===== src/rtl/kf_phase_sequencer.sv =====
// Kalman filter iteration sequencer: walks PREDICT, COV, GAIN, CORRECT for
// snapshotted per-phase lengths, with start/busy/done handshake, stall and abort.
module kf_phase_sequencer #(
   parameter int CNT_BITS = 5
) (
   input  logic                clk,
   input  logic                rst,
   input  logic                start,
   input  logic                abort,
   input  logic                stall,
   input  logic [CNT_BITS-1:0] len_predict,
   input  logic [CNT_BITS-1:0] len_cov,
   input  logic [CNT_BITS-1:0] len_gain,
   input  logic [CNT_BITS-1:0] len_correct,
   output logic                busy,
   output logic [3:0]          phase_en,
   output logic [1:0]          phase_id,
   output logic [CNT_BITS-1:0] cnt,
   output logic                phase_last,
   output logic                done,
   output logic                aborted
);

   typedef enum logic [1:0] {
      S_IDLE = 2'd0,
      S_RUN  = 2'd1,
      S_FIN  = 2'd2
   } state_t;

   localparam logic [CNT_BITS-1:0] CNT_ONE  = CNT_BITS'(1);
   localparam logic [CNT_BITS-1:0] CNT_ZERO = '0;

   state_t              state_q, state_d;
   logic [CNT_BITS-1:0] len_in [4];
   logic [CNT_BITS-1:0] len_q  [4];
   logic [1:0]          phase_q, phase_d;
   logic [CNT_BITS-1:0] cnt_q, cnt_d;
   logic                done_d, aborted_d;
   logic                snap;
   logic [3:0]          nz_in, nz_q, nz_after;
   logic                first_vld, next_vld;
   logic [1:0]          first_idx, next_idx;

   // Lowest set bit of a 4-bit mask as {found, index}.
   function automatic logic [2:0] lowest_set(input logic [3:0] m);
      logic [2:0] r;
      r = 3'b000;
      for (int i = 3; i >= 0; i--) begin
         if (m[i]) r = {1'b1, 2'(i)};
      end
      return r;
   endfunction

   assign len_in[0] = len_predict;
   assign len_in[1] = len_cov;
   assign len_in[2] = len_gain;
   assign len_in[3] = len_correct;

   always_comb begin
      for (int i = 0; i < 4; i++) begin
         nz_in[i] = |len_in[i];
         nz_q[i]  = |len_q[i];
      end
   end

   // Zero-length phases are masked out so the search lands directly on the next live phase.
   assign nz_after                = nz_q & (4'b1110 << phase_q);
   assign {first_vld, first_idx}  = lowest_set(nz_in);
   assign {next_vld, next_idx}    = lowest_set(nz_after);
   assign snap                    = (state_q == S_IDLE) && start && !abort;

   always_comb begin
      state_d   = state_q;
      phase_d   = phase_q;
      cnt_d     = cnt_q;
      aborted_d = 1'b0;
      case (state_q)
         S_IDLE: begin
            if (snap) begin
               if (first_vld) begin
                  state_d = S_RUN;
                  phase_d = first_idx;
                  cnt_d   = CNT_ONE;
               end else begin
                  state_d = S_FIN;
               end
            end
         end
         S_RUN: begin
            if (abort) begin
               state_d   = S_IDLE;
               phase_d   = 2'd0;
               cnt_d     = CNT_ZERO;
               aborted_d = 1'b1;
            end else if (!stall) begin
               if (cnt_q != len_q[phase_q]) begin
                  cnt_d = cnt_q + CNT_ONE;
               end else if (next_vld) begin
                  phase_d = next_idx;
                  cnt_d   = CNT_ONE;
               end else begin
                  state_d = S_FIN;
                  phase_d = 2'd0;
                  cnt_d   = CNT_ZERO;
               end
            end
         end
         S_FIN: begin
            state_d   = S_IDLE;
            aborted_d = abort;
         end
         default: begin
            state_d = S_IDLE;
            phase_d = 2'd0;
            cnt_d   = CNT_ZERO;
         end
      endcase
      done_d = (state_d == S_FIN);
   end

   always_ff @(posedge clk) begin
      if (rst) begin
         state_q  <= S_IDLE;
         phase_q  <= 2'd0;
         cnt_q    <= CNT_ZERO;
         busy     <= 1'b0;
         phase_en <= 4'b0000;
         done     <= 1'b0;
         aborted  <= 1'b0;
      end else begin
         state_q  <= state_d;
         phase_q  <= phase_d;
         cnt_q    <= cnt_d;
         busy     <= (state_d == S_RUN);
         phase_en <= (state_d == S_RUN) ? (4'b0001 << phase_d) : 4'b0000;
         done     <= done_d;
         aborted  <= aborted_d;
      end
   end

   // Length snapshot is held for the whole iteration; later input changes are ignored.
   always_ff @(posedge clk) begin
      if (snap) begin
         for (int i = 0; i < 4; i++) len_q[i] <= len_in[i];
      end
   end

   assign phase_id   = phase_q;
   assign cnt        = cnt_q;
   assign phase_last = (|phase_en) && (cnt_q == len_q[phase_q]);

endmodule


===== config.mk =====
export PLATFORM = ihp-sg13g2
export DESIGN_NAME = kf_phase_sequencer
export DESIGN_NICKNAME = d
export VERILOG_FILES = /design/src/rtl/kf_phase_sequencer.sv
export SDC_FILE = /design/constraint.sdc
export NUM_CORES = 1
export LEC_CHECK = 0
export ABC_AREA = 0
export ABC_CLOCK_PERIOD_IN_PS = 1700
export BUFFER_PORTS_ARGS = -buffer_cell sg13g2_buf_4
export CORE_MARGIN = 24
export CORE_UTILIZATION = 46
export DETAILED_ROUTE_END_ITERATION = 10
export PLACE_DENSITY = 0.66
export SYNTH_ARGS = -nofsm -noshare
export SYNTH_HDL_FRONTEND = slang
export SYNTH_SLANG_ARGS = --single-unit

===== constraint.sdc =====
create_clock -name clk -period 1.7 [get_ports clk]
set_input_delay 0.085 -clock clk [delete_from_list [all_inputs] [get_ports clk]]
set_output_delay 0.085 -clock clk [all_outputs]
set_load 0.005 [all_outputs]

# Yosys cells after proc, flatten, opt, wreduce, memory -nomap -nowiden
# Memories as Yosys holds them, arrays and structs flattened. A register that Yosys moved wholly into a read port is not among the register bits.
# Cells that the tools add are included.
# W data, S select, Z words.
# word_totals
wordCells,73
output_inout_bits,15
ramBits,20
latch_bits,0
n_memories,1
romBits,0
reg_bits,16
inputBits,25
# op_classes
eq_ne,9
shifts,2
n_bitwise,3
n_div,0
n_addsub,1
mux,34
magnitude_cmp,0
n_mul,0
n_reduce_logical,16
# mem_list
name,depth,width,read_ports,rd_ports_with_merged_regs,write_ports,line_no,source
len_q,4,5,5,1,4,35,logic [CNT_BITS-1:0] len_q [4];
# op_table
operator,count
$reduce_or A5 Y1,8
$mux W2,13
$mux W5,5
$mux W3,8
$pmux W5 S3,1
$pmux W2 S3,1
$add A5 B1 Y5 const B,1
$eq A5 B5 Y1,1
$ne A5 B5 Y1,1
$and A4 B4 Y4,1
$eq A2 B1 Y1 const B,2
$eq A2 B2 Y1 const B,2
$mux W1,4
$ne A2 B2 Y1 const B,2
$pmux W2 S2,1
$reduce_and A4 Y1,1
$reduce_or A4 Y1,1
$shl A1 B2 Y4 const A,1
$shl A4 B2 Y4 const A,1
$logic_and A1 B1 Y1,3
$ne A3 B3 Y1 const B,1
$logic_not A2 Y1,1
$not A1 Y1,2
$pmux W1 S2,1
2 further kinds,2

# Longest topological paths before layout
# Gate-level depths: netlist of the first run.
# An unclocked memory read counts as a cell.
# logic_depth
word_depth,15
mapped_depth,10
mapped_depth_nobuf,7

# Worst setup path after synthesis of the first run
# Ideal clock, no wire load.
# synth_timing
path_kind,reg-to-reg
from,"register phase_q[1], in the netlist phase_id[1]"
to,register phase_en[0]
t_required_ps,1580
setup_ps,120
path_stages_with_launch,11
synth_period_minus_slack_ps,1477
arrival_ps,1357
n_path_buf,3
path_slack_ps,223
path_cell_list,dfrbpq_1 -> buf_16 -> buf_16 -> mux2_2 -> nor2_2 -> o21ai_1 -> a221oi_1 -> buf_4 -> a21o_1 -> and4_1 -> and4_1
# synth_via
elab_chain_cells,14
word_cells_on_any_way,22
classes_between,eq/ne (1); shift (2); mux (16); bitwise (2); reduce/logical (1)
# synth_rtl
item,line_no,source
from (decl),36,"logic [1:0] phase_q, phase_d;"
from (signal assigned),132,phase_q <= phase_d;
$shl A4 B2 Y4,67,assign nz_after = nz_q & (4'b1110 << phase_q);
$and A4 B4 Y4,67,
$mux W3 (4 in series),49,"if (m[i]) r = {1'b1, 2'(i)};"
$mux W2,98,end else if (next_vld) begin
$mux W2,96,if (cnt_q != len_q[phase_q]) begin
$mux W2,95,end else if (!stall) begin
$mux W2,90,if (abort) begin
$pmux W2 S2,77,case (state_q)
$eq A2 B1 Y1,135,phase_en <= (state_d == S_RUN) ? (4'b0001 << phase_d) : 4'b0000;
$not A1 Y1 (no source line),--,
$reduce_or A2 Y1 (no source line),--,
to (signal assigned),135,
to (decl),16,"output logic [3:0] phase_en,"
# Several ways; a longest one is shown, not always the timed one.
# A chain may end at the register's enable or synchronous reset.

# Worst setup path after layout of the first run
# layout_timing
from,"register phase_q[1], in the netlist phase_id[1]"
to,register phase_en[3]
# Same word-level chain as after synthesis.

==> metrics.md, run 1 <==
| Metric | Value |
|---|---|
| DP Wirelength | between 5000 and 6000 um |
| Cell Chain, Critical Path | buf_2, mux2_2, mux2_1, o21ai_1, a221oi_1, buf_2, buf_8, nand3_1, a221oi_1, and2_1 |
| Worst Tran Pin Value | ~0.3 ns |
| Final Hold Fails | 0 |
| Pre-CTS WS | 0.0720 ns |
| Critical Path AT | around 1.7 ns |
| Die H | between 100 and 150 um |
| Metal4 Use GR | 0% |
| Slew Limit Fails | 0 |
| Max stage delay on crit path | about 0.19 ns |
| Storage element area | 1670 um^2 |
| Peak VDD IR | between 4 and 5 mV |
| DR WL/cell | about 23 um |
| Yosys reg bits | 34 |
| CTS tree | done |
| Crit start category | register |
| TNS Setup | 0 ns |
| CTS buffer count | 9 |
| Starting Density | about half |
| Pwr dens | 400 nW/um^2 |
| Post-route cell area | approximately 4600 um^2 |
| Post-Place Cell Area | between 4000 and 5000 um^2 |
| Fillers | about 380 |
| Total gr overflow | 0 |
| Max-slew headroom | 88.0% |
| # IOs | 40 |
| Port buffer count | 39 |
| Unrepaired setup endpoints after global routing | false |
| Largest net degree at the start of global routing | 9 |
| Gpl congestion | about 0.49 |
| Crit path time final | ~1.6 ns |
| # Taps | 0 |
| Outcome | completed |
| Flop-to-flop setup slack | between 0.1 and 0.15 ns |
| Worst-path clk slew | 0.04 ns |
| Register area share after synthesis | a little under half |
| Share of cells above drive strength 1 | between 20% and 30% |
| Vias per cell | about 5.4 |
| Maximum root-to-sink buffer count | 2 |
| Busiest grt layer | Metal2 |
| Worst skew pair latency | roughly 0.22 ns |
| GRT Total Usage | roughly 5.4% |
| Critical path capture point type | register |
| # H-tree levels | 3 |
| 1st-pass router iterations | 4 |
| Crit path max fanout | 5 |
| Via count | approximately 1600 |
| Die X | 136 um |
| Mapped cell area | 3580 um^2 |
| Antenna violations before repair | 0 |
| Vias in the first global route | roughly 1800 |
| Grt Metal3 use | between 8 and 9% |
| Max_cap viols | 0 |
| Area grow syn2layout | 28.7% |
| Finish-stage setup viols | 0 |
| Worst hold path class | input pin to register |
| Pleak | 197 nW |
| Row cnt | 22 |
| N_diodes | 0 |
| Fmax | 0.642 GHz |
| Distinct cell type count after synthesis | 33 |
| Final ANT Viol Nets | 0 |
| Clock Sinks | 34 |
| Period utilisation layout | ~92% |
| PnR worst setup slack | about 0.14 ns |
| Post-Route Skew | 0.00405 ns |
| Die area | 18500 um^2 |
| Final nets | ~320 |
| DRC | 0 |
| Slowest-stage cell, CP | mux2_2 |
| Core Region | 7300 um^2 |
| Pins over their fanout limit | 0 |
| Metal2 Track Usage GR | between 10% and 20% |
| Multi-input logic area | between 1500 and 2000 um^2 |
| First-pass GRT wire length | about 11000 um |
| Critical Path RT | between 1.5 and 2 ns |
| Syn Inst Count | about 200 |
| Setup CP Type | register to register |
| Synth warn | 1 |
| Synthesized area per cell | about 18 um^2 |
| Final WL | a little under 7000 um |
| Root Buffer | buf_4 |
| Iteration-0 DRC Markers | approximately 80 |
-- cell families (layout without fill, tap and decap cells) --
group	count (synthesis)	count (layout)	synth area share, %
other	1	34	0.203
xor gates and xnor gates	6	6	2.44
and+or+nand+nor	83	83	21.7
DFF	34	34	46.6
muxes	30	30	16.0
AOI/OAI and AO/OA	29	29	8.17
buffers and inverters	15	84	4.97
-- cell type report --
class	count	area share [%]
clock inverter	6	0.710
timing repair buffer	60	16.3
tie	34	5.36
clock buffer	9	2.84
sequential	34	36.2
inverter	9	1.06
multi-input combinational	148	37.5
-- Yosys cell counts (all sizes together) --
cell type | n | area (um^2)
a21o | 3 | 38.1
a21oi | 10 | 90.7
a221oi | 3 | 43.5
a22oi | 1 | 10.8
and2 | 14 | 127
and3 | 1 | 12.7
and4 | 5 | 74.4
buf | 6 | 129
dfrbpq | 34 | 1670
inv | 9 | 49.0
mux2 | 29 | 533
mux4 | 1 | 38.1
nand2 | 11 | 79.8
nand2b | 2 | 18.1
nand3 | 8 | 72.6
nand4 | 5 | 54.4
nor2 | 19 | 149
nor2b | 6 | 54.4
nor3 | 1 | 9.07
nor4 | 8 | 87.1
o21ai | 12 | 109
or2 | 1 | 9.07
or3 | 1 | 12.7
or4 | 1 | 14.5
tiehi | 1 | 7.26
xnor2 | 1 | 14.5
xor2 | 5 | 72.6
-- placed cells by master, fill, tap and decap left out, drive strengths merged, types with 2 or more instances in the layout --
master   n
buf     68
dfrbpq  34
tiehi   34
mux2    29
nor2    19
inv     15
and2    14
o21ai   12
nand2   11
a21oi   10
nor4     8
nand3    8
nor2b    6
xor2     5
nand4    5
and4     5
a221oi   3
a21o     3
nand2b   2
-- where the power goes --
group | total [mW] | internal (mW) | switching, mW
sequential | 1.23 | 1.18 | 0.0446
combinational | 0.221 | 0.134 | 0.0867
clock | 0.393 | 0.204 | 0.189
-- final timing paths --
kind,from,endpoint,depth (start not counted)
worst max-delay path,phase_id[1]$_SDFF_PP0_,phase_en[3]$_SDFF_PP0_,10
worst min register to register,len_q[0][2]$_DFFE_PP_,len_q[0][2]$_DFFE_PP_,2
worst max register to register,phase_id[1]$_SDFF_PP0_,phase_en[3]$_SDFF_PP0_,10
worst min-delay path,abort,aborted$_SDFF_PP0_,2
-- worst max-delay path, delay by kind of cell (launching register included) --
kind,cells,cell delay (ns)
buffers and inverters,3,0.32
flip-flops,1,0.18
multiplexers,2,0.33
AND/OR/NAND/NOR,2,0.22
AO/OA/AOI/OAI,3,0.39
-- per-layer routing --
metal / part of all wire, % / wire length (um)
Metal3: 46 / 3130
Metal4: 0.75 / 51
Metal5: 0 / 0
Metal2: 53 / 3580
-- through the flow --
stage	util, %	cells	hold slack (ns)	total power [mW]
final	63.0	300	0.0368	1.84
after global routing	63.0	300	0.0128	1.92
after CTS	62.3	298	0.00401	1.85
after detailed placement	60.1	283	0.239	1.45
after global placement	60.1	283	0.243	1.45
after floorplan	-	231	0.138	1.37
-- repair_timing --
item / in CTS / in global routing
hold buffers: 0 / 1
hold endpoints to repair: 0 / 3
setup endpoints to repair: 0 / 5
resized for setup: 0 / 4
setup buffers: 0 / 1
-- registers in the layout (all words and copies together), names as in the netlist --
signal,flops
cnt,5
done,1
phase_id,2
aborted,1
phase_en,4
len_q,20
state_q,1
No activity file was read; power rests on OpenSTA's default activity.
==> run 2: changes to the inputs <==
Settings changed: ABC_AREA 0 to 1.
==> run 2 against run 1 <==
Compared with the run above:
- clock power increased by 2%
- critical path type is now register to primary output
- largest power group unchanged
- final cell count increased by 12%
- largest cell class is now registers
- clock-buffer cell count unchanged
==> metrics.md, run 2 <==
| Metric | Value |
|---|---|
| Count leader, synth | nand2_1 |
| Port buffer count | 39 |
| Die area | approximately 19000 um^2 |
| Pins over their fanout limit | 0 |
| Post-cts resize count | 0 |
| FF-to-FF End | phase_en[3]$_SDFF_PP0_ |
| Commonest non-fill, non-tap cell in the layout | nand2_1 |
| # hold bufs at CTS | 0 |
| First-pass GRT wire length | approximately 10000 um |
| Worst hold path class | input pin to register |
| Postcts setup bufs | 0 |
| Critical path capture point type | primary output |
| Largest net degree at the start of global routing | 9 |
| Placed insts | roughly 320 |
| Pre-CTS WS | between 0.15 and 0.2 ns |
| Setup CP Type | register to primary output |
| Post-Route Skew | about 0.0049 ns |
| Critical Path RT | roughly 1.6 ns |
| Root Buffer | buf_4 |
| DP Wirelength | approximately 5700 um |
| Crit path time final | between 1.5 and 2 ns |
| Fin util | 61.8% |
| Worst Tran Pin Value | between 0.2 and 0.25 ns |
| Fmax | approximately 0.64 GHz |
| Critical Path AT | between 1 and 1.5 ns |
| Biggest register | len_q |
| Pleak | 194 nW |
| Switching Share | between 20% and 30% |
| Core Region | about 7300 um^2 |
| Reg-to-reg critical path startpoint | phase_id[0]$_SDFF_PP0_ |
| Worst skew pair latency | ~0.22 ns |
| Final WL | roughly 6800 um |
| Max-slew headroom | about nine tenths |
| Total gr overflow | 0 |
| R2R depth | 15 |
| Gpl congestion | roughly 0.47 |
| Register area share after synthesis | between 40% and 50% |
| Post-synth top cells | nand2_1, dfrbpq_1, inv_1 |
| Share of cells above drive strength 1 | between 20 and 25% |
| Row cnt | 22 |
| Die X | between 100 and 150 um |
| Setup crit end | phase_last |
| # H-tree levels | 3 |
| CTS buffer count | 9 |
| Most frequent cells in the layout | nand2_1, buf_4, dfrbpq_1, tiehi, inv_1 |
| Logic pwr share | between 10% and 20% |
| Crit path max fanout | 8 |
| Distinct cell type count after synthesis | 27 |
| Clock share of power | between 20% and 30% |
| Max_cap viols | 0 |
| Yosys reg bits | 34 |
| Worst-path clk slew | about 0.04 ns |
| N_diodes | 0 |
| Final nets | approximately 360 |
| Syn Inst Count | roughly 250 |
| Storage element area | 1670 um^2 |
| P_int | between 1.5 and 2 mW |
| Maximum root-to-sink buffer count | 2 |
| Metal3 Wirelength | 3140 um |
| Vias in the first global route | between 1500 and 2000 |
| # IOs | 40 |
| Iteration-0 DRC Markers | 65 |
| CTS tree | done |
| Synth Flop Type | dfrbpq_1 |
| Flop-to-flop setup slack | roughly 0.17 ns |
| Die H | about 140 um |
| Peak VDD IR | approximately 5.9 mV |
| Multi-input logic area | approximately 1600 um^2 |
| Finish-stage setup viols | 0 |
| Pwr dens | between 400 and 500 nW/um^2 |
| Wire length on Metal2 | around 3600 um |
| Yosys top cell area share | between 40 and 50% |
| Net Switching | ~400 uW |
| PnR worst setup slack | roughly 0.15 ns |
| Fillers | 427 |
| Synthesized area per cell | around 15 um^2 |
| Via count | 1698 |
| Synth warn | 1 |
| Final ANT Viol Nets | 0 |
| Vias per cell | 5.04 |
| Post-Layout Cell Count | between 300 and 400 |
| Crit start category | register |
| Cell taking the most area after synthesis | dfrbpq_1 |
| Starting Density | between 40% and 50% |
| Unrepaired setup endpoints after global routing | false |
| Setup crit start | phase_id[0]$_SDFF_PP0_ |
| Clock Sinks | 34 |
| Final Hold Fails | 0 |
| DRC | 0 |
| Flop pwr share | approximately 64% |
| DR WL/cell | 20.3 um |
| Mapped cell area | ~3600 um^2 |
| Area grow syn2layout | 26.0% |
| Outcome | completed |
| GRT Total Usage | under 10% |
| Period utilisation layout | about 90% |
| 1st-pass router iterations | 4 |
| Metal4 routed WL | ~64 um |
| Slew Limit Fails | 0 |
| # Taps | 0 |
| Area contributors post-synth | dfrbpq_1, nand2_1, nand3_1 |
| Antenna violations before repair | 0 |
| Max reg flops | 20 |
| TNS Setup | 0 ns |
==> run 2: cell types whose count changed after synthesis, moves of 11 or more <==
cell	delta
nand2_2	+11
nand3_1	+11
nand2_1	+49
inv_1	+18
mux2_1	-16
and2_1	-13
==> run 2: cells by family (layout without fill, tap and decap cells) <==
family,after synthesis,count (layout),share of synthesized area (%)
simple gates,141,141,33.6
mux,9,9,4.53
buf+inv,37,93,7.86
flops,34,34,46.2
compound gates,22,22,5.99
xor+xnor,4,4,1.61
other cells,1,34,0.202
==> run 2: final cells by class <==
class	count	area share, %
Multi-Input combinational cell	176	36.3
Sequential cell	34	36.7
Timing Repair Buffer	48	14.0
Clock inverter	6	0.720
Tie cell	34	5.44
Inverter	30	4.04
Clock buffer	9	2.88
==> run 2: how the worst min path moves through the flow <==
stage / to / depth (start not counted) / slack (ns) / start
2_1_floorplan: done$_SDFF_PP0_ / 1 / 0.14 / rst
3_3_place_gp: phase_id[1]$_SDFF_PP0_ / 2 / 0.26 / rst
3_5_place_dp: phase_id[1]$_SDFF_PP0_ / 2 / 0.27 / rst
4_1_cts: phase_id[1]$_SDFF_PP0_ / 2 / 0.03 / rst
5_1_grt: phase_id[1]$_SDFF_PP0_ / 2 / 0.01 / rst
6_report: phase_id[1]$_SDFF_PP0_ / 2 / 0.03 / rst
==> run 2: stage by stage <==
step	total power, mW	area (um^2)	hold WS [ns]
finish	1.95	4540	0.0295
CTS	1.96	4540	0.0274
global placement	1.56	4370	0.265
detailed placement	1.56	4370	0.270
global route	2.04	4540	0.0139
floorplan	1.45	3840	0.138
==> run 2: power groups by stage <==
stage	registers, mW	logic, mW	clock network [mW]
4_1_cts	1.25	0.295	0.414
5_1_grt	1.26	0.328	0.446
3_3_place_gp	1.27	0.289	0
6_report	1.25	0.293	0.399
3_5_place_dp	1.27	0.293	0
2_1_floorplan	1.25	0.206	0
==> run 2: layer usage <==
layer	share of wire, %	vias to the layer above	track usage, %
Metal1	-	959	-
Metal2	53	717	12.7
Metal5	0	-	0
Metal3	46	22	8.93
Metal4	0.94	0	0
==> run 2: critical path: stages, from the launching register on <==
cell and delay [ns]:
dfrbpq_1 0.29, inv_4 0.07, buf_1 0.13, nand2_1 0.06, nand3_1 0.09, nand2_1 0.06
nand2_1 0.05, nand2_1 0.04, nand2_1 0.07, nor2b_2 0.11, nand2_2 0.09, nor2_1 0.08
buf_4 0.11
